`config.mk`:
```
export PLATFORM = asap7
export DESIGN_NAME = imem_boot_loader
export DESIGN_NICKNAME = d
export VERILOG_FILES = /design/src/rtl/imem_boot_loader.sv
export SDC_FILE = /design/constraint.sdc
export NUM_CORES = 1
export LEC_CHECK = 0
export ABC_AREA = 1
export BUFFER_PORTS_ARGS = -buffer_cell BUFx2_ASAP7_75t_R
export CORE_ASPECT_RATIO = 1.75
export CORE_MARGIN = 2.5
export CORE_UTILIZATION = 46
export CORNER = TC
export DETAILED_ROUTE_END_ITERATION = 6
export GPL_TIMING_DRIVEN = 0
export MAX_ROUTING_LAYER = M5
export PLACE_DENSITY_LB_ADDON = 0.1
export SLEW_MARGIN = 20
export SYNTH_ARGS = -nofsm -noshare
export SYNTH_HDL_FRONTEND = slang
export SYNTH_SLANG_ARGS = --single-unit
```
`constraint.sdc`:
```
# times in ps, capacitances in fF
create_clock -name clk -period 770 [get_ports clk]
set_input_delay 231 -clock clk [delete_from_list [all_inputs] [get_ports clk]]
set_output_delay 231 -clock clk [all_outputs]
set_load 2 [all_outputs]
```
`src/rtl/imem_boot_loader.sv`:
```
// Purpose: loads a word stream into instruction memory (16-bit word-count header, then words sent LSB first).
// Latency: a word is written in the cycle after its 4th byte is accepted, so each word takes at least 5 cycles.
// Backpressure: rx_ready is low during the write cycle and outside a session; bytes are taken only when rx_valid && rx_ready.
module imem_boot_loader #(
  parameter int ADDR_WIDTH = 12,
  parameter int LEN_WIDTH  = 16
) (
  input  logic                  clk,
  input  logic                  reset,
  input  logic                  start,
  input  logic                  rx_valid,
  input  logic [7:0]            rx_data,
  output logic                  rx_ready,
  output logic                  imem_we,
  output logic [ADDR_WIDTH-1:0] imem_waddr,
  output logic [31:0]           imem_wdata,
  output logic                  core_hold,
  output logic                  done,
  output logic                  error,
  output logic [ADDR_WIDTH:0]   words_loaded
);

  typedef enum logic [2:0] {
    S_IDLE,
    S_LEN_LO,
    S_LEN_HI,
    S_DATA,
    S_WRITE,
    S_DONE,
    S_ERROR
  } state_t;

  // Largest legal word count: the whole memory. One extra bit is needed so
  // that a 16-bit address space (65536 words) can be represented.
  localparam logic [LEN_WIDTH:0] MAX_WORDS = {{LEN_WIDTH{1'b0}}, 1'b1} << ADDR_WIDTH;

  state_t                state;
  logic [7:0]            len_lo;
  logic [ADDR_WIDTH:0]   n_words;
  logic [1:0]            byte_idx;
  logic [23:0]           word_buf;
  logic                  accept;
  logic [LEN_WIDTH:0]    hdr_ext;
  logic [ADDR_WIDTH:0]   wl_inc;

  assign accept  = rx_valid && rx_ready;
  assign hdr_ext = {1'b0, rx_data, len_lo};
  assign wl_inc  = words_loaded + {{ADDR_WIDTH{1'b0}}, 1'b1};

  // Single FSM; every output is a register updated together with the state.
  always_ff @(posedge clk) begin
    if (reset) begin
      state        <= S_IDLE;
      rx_ready     <= 1'b0;
      imem_we      <= 1'b0;
      imem_waddr   <= '0;
      imem_wdata   <= '0;
      core_hold    <= 1'b0;
      done         <= 1'b0;
      error        <= 1'b0;
      words_loaded <= '0;
      byte_idx     <= '0;
      len_lo       <= '0;
      n_words      <= '0;
      word_buf     <= '0;
    end else begin
      case (state)
        // A new session may be opened from any idle-like state; the sticky
        // status flags and the count are cleared when it opens.
        S_IDLE, S_DONE, S_ERROR: begin
          if (start) begin
            state        <= S_LEN_LO;
            rx_ready     <= 1'b1;
            core_hold    <= 1'b1;
            done         <= 1'b0;
            error        <= 1'b0;
            words_loaded <= '0;
            byte_idx     <= '0;
          end
        end

        S_LEN_LO: begin
          if (accept) begin
            len_lo <= rx_data;
            state  <= S_LEN_HI;
          end
        end

        S_LEN_HI: begin
          if (accept) begin
            if (hdr_ext == '0) begin
              state     <= S_DONE;
              done      <= 1'b1;
              rx_ready  <= 1'b0;
              core_hold <= 1'b0;
            end else if (hdr_ext > MAX_WORDS) begin
              state     <= S_ERROR;
              error     <= 1'b1;
              rx_ready  <= 1'b0;
              core_hold <= 1'b0;
            end else begin
              state   <= S_DATA;
              n_words <= hdr_ext[ADDR_WIDTH:0];
            end
          end
        end

        // Bytes 0..2 are buffered; byte 3 completes the word and launches
        // the write directly, so the buffer never carries residue.
        S_DATA: begin
          if (accept) begin
            if (byte_idx == 2'd3) begin
              state      <= S_WRITE;
              rx_ready   <= 1'b0;
              imem_we    <= 1'b1;
              imem_waddr <= words_loaded[ADDR_WIDTH-1:0];
              imem_wdata <= {rx_data, word_buf};
              byte_idx   <= '0;
            end else begin
              case (byte_idx)
                2'd0:    word_buf[7:0]   <= rx_data;
                2'd1:    word_buf[15:8]  <= rx_data;
                default: word_buf[23:16] <= rx_data;
              endcase
              byte_idx <= byte_idx + 2'd1;
            end
          end
        end

        // The write lasts exactly one cycle; address/data then hold.
        S_WRITE: begin
          imem_we      <= 1'b0;
          words_loaded <= wl_inc;
          if (wl_inc == n_words) begin
            state     <= S_DONE;
            done      <= 1'b1;
            core_hold <= 1'b0;
          end else begin
            state    <= S_DATA;
            rx_ready <= 1'b1;
          end
        end

        default: begin
          state     <= S_IDLE;
          rx_ready  <= 1'b0;
          imem_we   <= 1'b0;
          core_hold <= 1'b0;
        end
      endcase
    end
  end

endmodule

```
==> impl_metrics.py, run 1 <==
metrics = {
    "cts": {
        "h-tree-depth": 3,
        "cts_made_buffers": 9,
        "clock_sinks": 112,
        "hold_buffers": 0,
        "cts_setup_buffers": 0,
        "cts_resized": 0,
        "clk_path_buf_depth": 2,
        "clk_latency_ps": 70,
        "cts_root_buffer": "BUFx4",
        "clkSlewWorstSetupHoldPaths_ps": 31,
        "cts_tree": "built",
    },
    "worst_setup_path": {
        "rr_endpoint": "core_hold",
        "required_ps": 822,
        "crit-reg2reg-launch": "words_loaded[4]",
        "cp-start-kind": "input port",
        "end_kind": "flip-flop",
        "reg2reg_setup_slack_ps": 423,
        "cp.arrival_ps": 518,
        "reg2reg_depth": 10,
        "path_max_fanout": 10,
        "worst-setup-path-type": "in -> reg",
    },
    "grt": {
        "grt_usage_pct": 8.331,
        "grt_overflow": 0,
        "grt_max_degree": 20,
        "grt_pass1_vias": 5359,
        "grt_pass1_wl_mm": 2.802,
    },
    "yosys": {
        "synth_top_area_share_pct": 40.46,
        "syn_avg_cell_area_um2": 0.1229,
        "synth_xor_area_share_pct": 2.583,
        "synth_comb_area_leader": "simple AND/OR/NAND/NOR gates",
        "synth_compound_area_share_pct": 23.08,
        "synthesis.nets": 669,
        "synth-seq-area-share_pct": 40.46,
        "yosys_warnings": 1,
        "synth-seq-cells": 112,
        "yosysTopAreaCell": "DFFHQNx1",
        "synth.distinct_cells": 29,
        "yosys-top-cells-area": "DFFHQNx1, OA211x2, NAND2x1, INVx1, AOI21x1",
        "synth_fa_ha_area_share_pct": 0,
        "synthCells": 657,
        "netlist_area_um2": 80.73,
        "synthSimpleGateAreaFrac_pct": 23.08,
    },
    "timing": {
        "final_max_slew_viol_count": 0,
        "clock-skew-final_ps": 6.444,
        "relSlewSlack_pct": 71.99,
        "setup_tns_ps": 0,
        "setup_viol": 0,
        "timing.final.crit_share_pct": 60.48,
        "timing_hold_violations_final": 0,
        "post-route-min-period_ps": 465.7,
        "worst_pin_slew_ps": 89.63,
        "max_freq_mhz": 2147,
        "rsz0062_at_grt": "false",
    },
    "floorplan": {
        "core_region_area_um2": 171.7,
        "num_rows": 64,
        "initial_core_util_pct": 47.02,
        "die_area_um2": 338.2,
        "fp.dieW_um": 15.01,
        "die_h_um": 22.53,
        "ios": 74,
    },
    "routing": {
        "drtIter0Drc": 144,
        "vias_per_cell": 6.362,
        "drt_wl_total_mm": 1.790,
        "wl_per_cell_um": 2.053,
        "drc": 0,
        "ant_nets": 0,
        "num_vias": 5548,
        "firstDrtPassIters": 4,
    },
    "placement": {
        "io_buffers": 72,
        "dp_hpwl_mm": 1.432,
        "gp_congestion": 0.5826,
    },
    "power": {
        "power_density_nw_per_um2": 4303,
        "worst_ir_drop_vdd_mv": 1.380,
        "p_leak_nw": 88.91,
    },
    "finish": {
        "diodes": 0,
        "areaGrowthSynthToFinish_pct": 13.51,
        "drive_above_1_share_pct": 34.81,
        "fin_util_pct": 53.37,
        "finalNetCount": 752,
    },
    "outcome": {
        "status": "complete, no violations",
    },
    "worst_hold_path": {
        "hp-start": "done",
        "hold_class": "reg -> reg",
        "hold_end": "done",
        "worstHoldPathCells": 1,
    },
    "job": {
        "drv_cap": 0,
    },
}
[Yosys cell counts]
library cell  number
INVx1            130
DFFHQNx1         112
NAND2x1           98
OA211x2           80
BUFx2             34
AOI21x1           29
NOR2x1            24
AND2x2            23
AO21x1            22
OR3x1             16
OAI21x1           14
XOR2x2             9
AND3x1             7
AND4x1             7
AO22x1             7
NOR3x1             7
NAND3x1            6
OA21x2             6
AO32x1             5
INVx2              4
NAND2x2            4
XNOR2x2            4
BUFx3              2
NOR2x2             2
AND2x4             1
AO21x2             1
AOI22x1            1
BUFx6f             1
OR2x4              1
[power by group]
group	internal, mW	switching [mW]	leakage (nW)
registers	0.185	0.00653	24.5
logic	0.0469	0.0676	62.5
clock network	0.0265	0.0615	1.86
[final cells by class]
| class | instances | area (um^2) |
|---|---|---|
| multi-input combinational | 374 | 39.35 |
| clock inverter | 6 | 1.006 |
| inverter | 134 | 5.919 |
| timing repair buffer | 72 | 5.249 |
| tap | 128 | 3.732 |
| fill | 979 | 80.06 |
| clock buffer | 9 | 0.9185 |
| buffer | 37 | 2.799 |
| sequential | 112 | 32.66 |
[registers in the layout, summed over array words and instances (netlist names)]
register and cells:
imem_we 1, byte_idx 2, n_words 13, words_loaded 13, imem_waddr 12, state 3, word_buf 24, core_hold 1
len_lo 8, done 1, error 1, rx_ready 1, imem_wdata 32
[metal layers]
| metal | wire [um] | track usage, % | share of wire (%) | vias up |
|---|---|---|---|---|
| M1 | - | - | - | 2281 |
| M2 | 621 | 11.53 | 35 | 3013 |
| M7 | 0 | - | 0 | - |
| M5 | 54 | 1.882 | 3.0 | 0 |
| M3 | 1014 | 15.36 | 57 | 204 |
| M6 | 0 | - | 0 | 0 |
| M4 | 99 | 1.769 | 5.5 | 50 |
[worst max-delay path, stage by stage]
cell and delay (ps):
BUFx2 16, INVx1 36, AND4x1 45, AND4x1 36, AO21x2 28, AND2x4 26
NAND2x2 16, BUFx3 30, OR3x1 34, AOI21x1 12
[how the worst max path moves through the flow]
| stage | start | end | depth (start not counted) |
|---|---|---|---|
| after floorplan | rx_data[2] | n_words[12] | 9 |
| after global placement | rx_data[3] | n_words[12] | 10 |
| after detailed placement | rx_data[3] | n_words[12] | 10 |
| after CTS | words_loaded[11] | words_loaded[11] | 2 |
| after global routing | words_loaded[11] | words_loaded[11] | 2 |
| final | rx_data[3] | n_words[12] | 10 |
[cell usage in the layout (no fill, tap or decap), types with 2 or more instances in the layout]
| cell | synthesis | layout |
|---|---|---|
| INVx2 | 4 | 4 |
| AND4x1 | 7 | 7 |
| DFFHQNx1 | 112 | 112 |
| AO21x1 | 22 | 22 |
| NOR2x1 | 24 | 24 |
| OR3x1 | 16 | 16 |
| AO22x1 | 7 | 7 |
| OA21x2 | 6 | 6 |
| AOI21x1 | 29 | 29 |
| OAI21x1 | 14 | 14 |
| AND3x1 | 7 | 7 |
| NOR3x1 | 7 | 7 |
| BUFx4 | 0 | 9 |
| NAND2x2 | 4 | 4 |
| BUFx3 | 2 | 2 |
| NAND2x1 | 98 | 98 |
| XOR2x2 | 9 | 9 |
| OA211x2 | 80 | 80 |
| XNOR2x2 | 4 | 4 |
| INVx1 | 130 | 130 |
| AO32x1 | 5 | 5 |
| NOR2x2 | 2 | 2 |
| AND2x2 | 23 | 23 |
| NAND3x1 | 6 | 6 |
| BUFx2 | 34 | 106 |
| INVx3 | 0 | 2 |
[cell families after synthesis]
kind of cell,after synthesis
AND/OR/NAND/NOR,196
buffers and inverters,171
AO/OA/AOI/OAI,165
flip-flops,112
XOR/XNOR,13
[through the flow]
step | hold slack (ps) | instances | total power [mW] | cell area [um^2] | worst slack (ps)
after global placement | 53.43 | 857 | 0.3144 | 89.71 | 235.3
final | 52.08 | 872 | 0.3943 | 91.64 | 304.3
after CTS | 52.86 | 872 | 0.3959 | 91.64 | 304.5
after global routing | 54.05 | 872 | 0.4070 | 91.64 | 297.1
after floorplan | 51.36 | 657 | 0.2961 | 80.73 | 288.4
after detailed placement | 53.58 | 857 | 0.3145 | 89.71 | 233.2
Power figures use the tool's default switching activity.
==> run 2, diff against run 1 <==
ABC_AREA = 0   (was 1)
clock period = 410 ps   (was 770 ps; I/O delays follow)
==> impl_metrics.py, run 2 <==
metrics = {
    "routing": {
        "drt_wl_total_mm": 1.809,
        "wl_per_cell_um": 2.201,
        "drtIter0Drc": 140,
        "vias_per_cell": 6.584,
        "wl_m4_um": 153,
        "firstDrtPassIters": 4,
        "wl_m2_um": 613,
        "drc": 0,
        "ant_nets": 0,
        "num_vias": 5412,
        "m3_length_mm": 1.011,
    },
    "power": {
        "combPwrFrac_pct": 30.4,
        "p_leak_nw": 90.47,
        "fin_total_pwr_mw": 0.7551,
        "p_sw_share_pct": 33.80,
        "clkPwrFrac_pct": 22.9,
        "power_density_nw_per_um2": 8457,
        "p_sw_mw": 0.2552,
        "p_int_mw": 0.4998,
        "worst_ir_drop_vdd_mv": 4.293,
        "pwr-share-seq_pct": 46.7,
    },
    "worst_setup_path": {
        "cp-start-kind": "flip-flop",
        "reg2reg_setup_slack_ps": 4,
        "worst-setup-path-type": "reg -> reg",
        "crit-reg2reg-launch": "words_loaded[0]",
        "critPathCapture": "state[2]",
        "crit_chain": "BUFx6f > OR5x1 > OR4x1 > BUFx6f > OR4x1 > OA211x2 > OR5x1 > NOR2x1 > OA31x2",
        "path_max_fanout": 6,
        "cp.arrival_ps": 468,
        "critPathTopFamily": "simple AND/OR/NAND/NOR gates",
        "cp_num_buf_inv": 2,
        "crit_path_start": "words_loaded[0]",
        "cp_slowest_cell": "OR5x1",
        "reg2reg_depth": 9,
        "end_kind": "flip-flop",
        "cp.depth": 9,
        "slowest_delay_ps": 59,
        "rr_endpoint": "state[2]",
        "required_ps": 471,
    },
    "finish": {
        "diodes": 0,
        "drive_above_1_share_pct": 42.55,
        "largest_register_ffs": 32,
        "areaGrowthSynthToFinish_pct": 15.55,
        "n_fill_cell": 897,
        "final_common_cell": "BUFx2",
        "fin_util_pct": 54.87,
        "regMostFlops": "imem_wdata",
        "finalNetCount": 705,
        "final_cell_mix": "BUFx2, DFFHQNx1, OA211x2",
        "top_regs": "imem_wdata x32, word_buf x24",
    },
    "timing": {
        "relSlewSlack_pct": 71.40,
        "setup_viol": 0,
        "timing.final.crit_share_pct": 99.09,
        "post-route-min-period_ps": 406.3,
        "clock-skew-final_ps": 6.955,
        "setup_slack_ps": 3.738,
        "final_max_slew_viol_count": 0,
        "worst_pin_slew_ps": 91.53,
        "timing_hold_violations_final": 0,
        "max_freq_mhz": 2461,
        "rsz0062_at_grt": "true",
    },
    "floorplan": {
        "fp.dieW_um": 14.80,
        "initial_core_util_pct": 47.49,
        "core_region_area_um2": 162.7,
        "die_area_um2": 327.7,
        "die_h_um": 22.15,
        "ios": 74,
        "num_rows": 62,
    },
    "yosys": {
        "synthTopCellsByCount": "DFFHQNx1, OA211x2, NAND2x1",
        "synthesis.nets": 613,
        "synth_flop_cell": "DFFHQNx1",
        "synth.distinct_cells": 30,
        "synth_top_area_share_pct": 42.26,
        "async_reset_ff_share_pct": 0,
        "yosysMostFrequentCell": "DFFHQNx1",
        "syn_avg_cell_area_um2": 0.1286,
        "yosysTopAreaCell": "DFFHQNx1",
        "yosys-top-cells-area": "DFFHQNx1, OA211x2, NAND2x1, INVx1, BUFx2",
        "synth-seq-cells": 112,
        "synth-seq-area-share_pct": 42.26,
        "netlist_area_um2": 77.27,
        "synthCells": 601,
        "yosys_warnings": 1,
    },
    "grt": {
        "grt_pass1_vias": 5242,
        "grt_usage_pct": 8.717,
        "grt_pass1_wl_mm": 2.783,
        "grt_max_degree": 20,
        "grt_overflow": 0,
    },
    "placement": {
        "post-place-ws_ps": -32.46,
        "dp_hpwl_mm": 1.414,
        "gp_congestion": 0.6021,
        "io_buffers": 72,
    },
    "outcome": {
        "status": "complete, no violations",
    },
    "job": {
        "drv_cap": 0,
    },
    "cts": {
        "cts_root_buffer": "BUFx4",
        "clock_sinks": 112,
        "clk_latency_ps": 70,
        "hold_buffers": 0,
        "clkSlewWorstSetupHoldPaths_ps": 34,
        "h-tree-depth": 3,
        "clk_path_buf_depth": 2,
        "cts_tree": "built",
        "cts_made_buffers": 9,
    },
    "worst_hold_path": {
        "hold_class": "reg -> reg",
    },
}
run 2: changes by cell type after synthesis, sizes merged, moves of 8 or more:
cell and delta:
OA21 +11, NAND2 -11, OR2 +9, OA211 +16
AND2 -14, INV -45, AOI21 -17, NOR2 -18
XNOR2 +10, OAI21 -8
run 2: cell families (layout without fill, tap and decap cells):
family / after synthesis / count (layout) / synth area share, %
AND/OR/NAND/NOR: 169 / 169 / 19.87
flip-flops: 112 / 112 / 42.26
AO/OA/AOI/OAI: 165 / 165 / 23.89
buffers and inverters: 133 / 230 / 9.396
XOR/XNOR: 22 / 22 / 4.585
run 2: per-stage QoR:
step	setup TNS (ps)	hold slack, ps	cell area (um^2)	cells
2_1_floorplan	0	51.38	77.27	601
5_1_grt	-4.810	54.40	89.29	822
3_3_place_gp	-289.7	53.09	86.14	797
4_1_cts	0	52.40	89.26	821
6_report	0	51.95	89.29	822
3_5_place_dp	-324.1	53.50	86.14	797
run 2: area by class of cell:
class	count	area (um^2)	area share [%]
sequential	112	32.66	36.58
inverter	89	3.893	4.360
clock buffer	11	1.108	1.241
multi-input combinational	356	37.35	41.84
tap	124	3.616	4.050
clock inverter	5	1.196	1.339
timing repair buffer	82	6.182	6.924
buffer	43	3.281	3.674
run 2: per-layer routing:
metal	vias to the layer above	GRT usage (%)	share of wire [%]
M7	-	-	0
M6	0	-	0
M5	0	1.263	1.7
M4	40	2.954	8.5
M3	206	15.70	56
M2	2967	12.11	34
M1	2199	-	-
run 2: how the worst min path moves through the flow:
stage	startpoint	to	slack (ps)	cells after the start
floorplan	done	done	51	1
global placement	done	done	53	1
detailed placement	done	done	54	1
CTS	done	done	52	1
global route	done	done	54	1
finish	done	done	52	1
run 2: timing repair:
action | CTS | global route
setup buffers | 8 | 2
gates resized for setup | 1 | 0
pin swaps | 3 | 4
endpoints found under the setup margin | 5 | 2
run 2: power by group through the flow:
| stage | Combinational, mW | Clock, mW | Sequential [mW] |
|---|---|---|---|
| 2_1_floorplan | 0.190 | 0 | 0.367 |
| 3_3_place_gp | 0.226 | 0 | 0.368 |
| 3_5_place_dp | 0.227 | 0 | 0.368 |
| 4_1_cts | 0.228 | 0.174 | 0.353 |
| 5_1_grt | 0.239 | 0.182 | 0.353 |
| 6_report | 0.230 | 0.173 | 0.353 |
==> run 3, diff against run 2 <==
BUFFER_PORTS_ARGS = -buffer_cell BUFx3_ASAP7_75t_R   (was -buffer_cell BUFx2_ASAP7_75t_R)
==> impl_metrics.py, run 3 (synthesized netlist as in run 2, its figures left out) <==
metrics = {
    "floorplan": {
        "die_area_um2": 327.7,
        "num_rows": 62,
        "core_region_area_um2": 162.7,
        "fp.dieW_um": 14.80,
        "initial_core_util_pct": 47.49,
        "die_h_um": 22.15,
        "ios": 74,
    },
    "worst_setup_path": {
        "path_max_fanout": 8,
        "cp.arrival_ps": 464,
        "critPathCapture": "state[2]",
        "reg2reg_setup_slack_ps": 3,
        "required_ps": 467,
        "crit_path_start": "words_loaded[4]",
        "cp_slowest_cell": "OR5x1",
        "slowest_delay_ps": 60,
        "crit_chain": "OR5x1 > BUFx6f > OR4x1 > BUFx6f > OR4x1 > OA211x2 > OR5x1 > NOR2x1 > OA31x2",
        "reg2reg_depth": 9,
        "crit-reg2reg-launch": "words_loaded[4]",
        "rr_endpoint": "state[2]",
        "end_kind": "flip-flop",
        "worst-setup-path-type": "reg -> reg",
        "cp-start-kind": "flip-flop",
    },
    "routing": {
        "vias_per_cell": 6.654,
        "drt_wl_total_mm": 1.791,
        "num_vias": 5463,
        "drtIter0Drc": 120,
        "drc": 0,
        "wl_per_cell_um": 2.181,
        "firstDrtPassIters": 4,
        "ant_nets": 0,
    },
    "timing": {
        "final_max_slew_viol_count": 0,
        "clock-skew-final_ps": 6.731,
        "relSlewSlack_pct": 71.92,
        "rsz0062_at_grt": "true",
        "post-route-min-period_ps": 406.6,
        "timing.final.crit_share_pct": 99.17,
        "timing_hold_violations_final": 0,
        "max_freq_mhz": 2459,
        "setup_tns_ps": 0,
        "setup_viol": 0,
        "worst_pin_slew_ps": 89.85,
    },
    "grt": {
        "grt_pass1_wl_mm": 2.774,
        "grt_pass1_vias": 5260,
        "grt_overflow": 0,
        "m3_usage_pct": 15.38,
        "grtUsagem2_pct": 12.04,
        "grt_max_degree": 21,
        "busiest_layer": "M3",
        "grt_usage_pct": 8.619,
        "grt_use_m4_pct": 2.770,
    },
    "finish": {
        "multiInputGateArea_um2": 37.35,
        "diodes": 0,
        "stdcell_count": 821,
        "drive_above_1_share_pct": 42.47,
        "final_cell_mix": "DFFHQNx1, OA211x2, NAND2x1",
        "fin_util_pct": 55.43,
        "seq_area_um2": 32.66,
        "final_common_cell": "DFFHQNx1",
        "areaGrowthSynthToFinish_pct": 16.72,
        "regMostFlops": "imem_wdata",
        "top_regs": "imem_wdata x32, word_buf x24",
        "finalNetCount": 704,
        "n_fill_cell": 926,
        "largest_register_ffs": 32,
    },
    "placement": {
        "dp_hpwl_mm": 1.399,
        "gp_congestion": 0.5998,
        "io_buffers": 72,
        "placedCellCount": 797,
    },
    "power": {
        "power_density_nw_per_um2": 8501,
        "p_int_mw": 0.5089,
        "p_leak_nw": 94.91,
        "p_sw_mw": 0.2577,
        "worst_ir_drop_vdd_mv": 4.675,
        "pwr-share-seq_pct": 46.0,
        "clkPwrFrac_pct": 24.1,
        "p_sw_share_pct": 33.61,
        "combPwrFrac_pct": 29.9,
    },
    "job": {
        "drv_cap": 0,
    },
    "worst_hold_path": {
        "hold_class": "reg -> reg",
    },
    "cts": {
        "cts_root_buffer": "BUFx4",
        "clkSlewWorstSetupHoldPaths_ps": 34,
        "clk_latency_ps": 70,
        "cts_tree": "built",
        "hold_buffers": 0,
        "cts_made_buffers": 9,
        "clock_sinks": 112,
        "h-tree-depth": 3,
        "clk_path_buf_depth": 2,
    },
    "outcome": {
        "status": "complete, no violations",
    },
}
[run 3: cell type report]
class                           instances  share of cell area, %
Buffer                                 43                  3.637
Clock buffer                           11                  1.374
Clock inverter                          5                  1.180
Inverter                               89                  4.316
Multi-Input combinational cell        356                  41.42
Sequential cell                       112                  36.21
Tap cell                              124                  4.009
Timing Repair Buffer                   81                  7.856
[run 3: critical path, delay by kind of cell (launching register included)]
kind,cells,cell delay [ps]
AO/OA/AOI/OAI,2,68
flip-flops,1,60
buffers and inverters,2,46
AND/OR/NAND/NOR,5,218
[run 3: worst min-delay path by stage]
stage	start	endpoint	slack [ps]	cells after the start
5_1_grt	done	done	54	1
4_1_cts	done	done	53	1
2_1_floorplan	done	done	51	1
3_5_place_dp	done	done	54	1
3_3_place_gp	done	done	53	1
6_report	done	done	52	1
[run 3: routing by layer]
layer  wire (um)  share of wire (%)
M6             0                  0
M7             0                  0
M3           987                 55
M4           143                8.0
M5            47                2.6
M2           613                 34
[run 3: power groups by stage]
| stage | Sequential [mW] | Combinational (mW) | Clock, mW |
|---|---|---|---|
| 2_1_floorplan | 0.367 | 0.190 | 0 |
| 6_report | 0.353 | 0.229 | 0.185 |
| 5_1_grt | 0.353 | 0.239 | 0.196 |
| 4_1_cts | 0.353 | 0.232 | 0.186 |
| 3_5_place_dp | 0.368 | 0.230 | 0 |
| 3_3_place_gp | 0.368 | 0.228 | 0 |
[run 3: repair_timing]
item | in CTS | in global routing
resized for setup | 1 | 0
endpoints found under the hold margin | 0 | 0
pin swaps | 2 | 5
setup endpoints to repair | 4 | 2
setup buffers | 7 | 2
[run 3: stage by stage]
step                worst slack [ps]  power [mW]  hold WS (ps)  cell area (um^2)
finish                         3.392      0.7668         51.93             90.19
global route                  -2.721      0.7881         54.11             90.19
CTS                            2.750      0.7707         52.70             90.16
detailed placement            -22.80      0.5974         53.81             87.19
global placement              -23.08      0.5957         53.14             87.19
floorplan                      12.47      0.5565         51.38             77.27
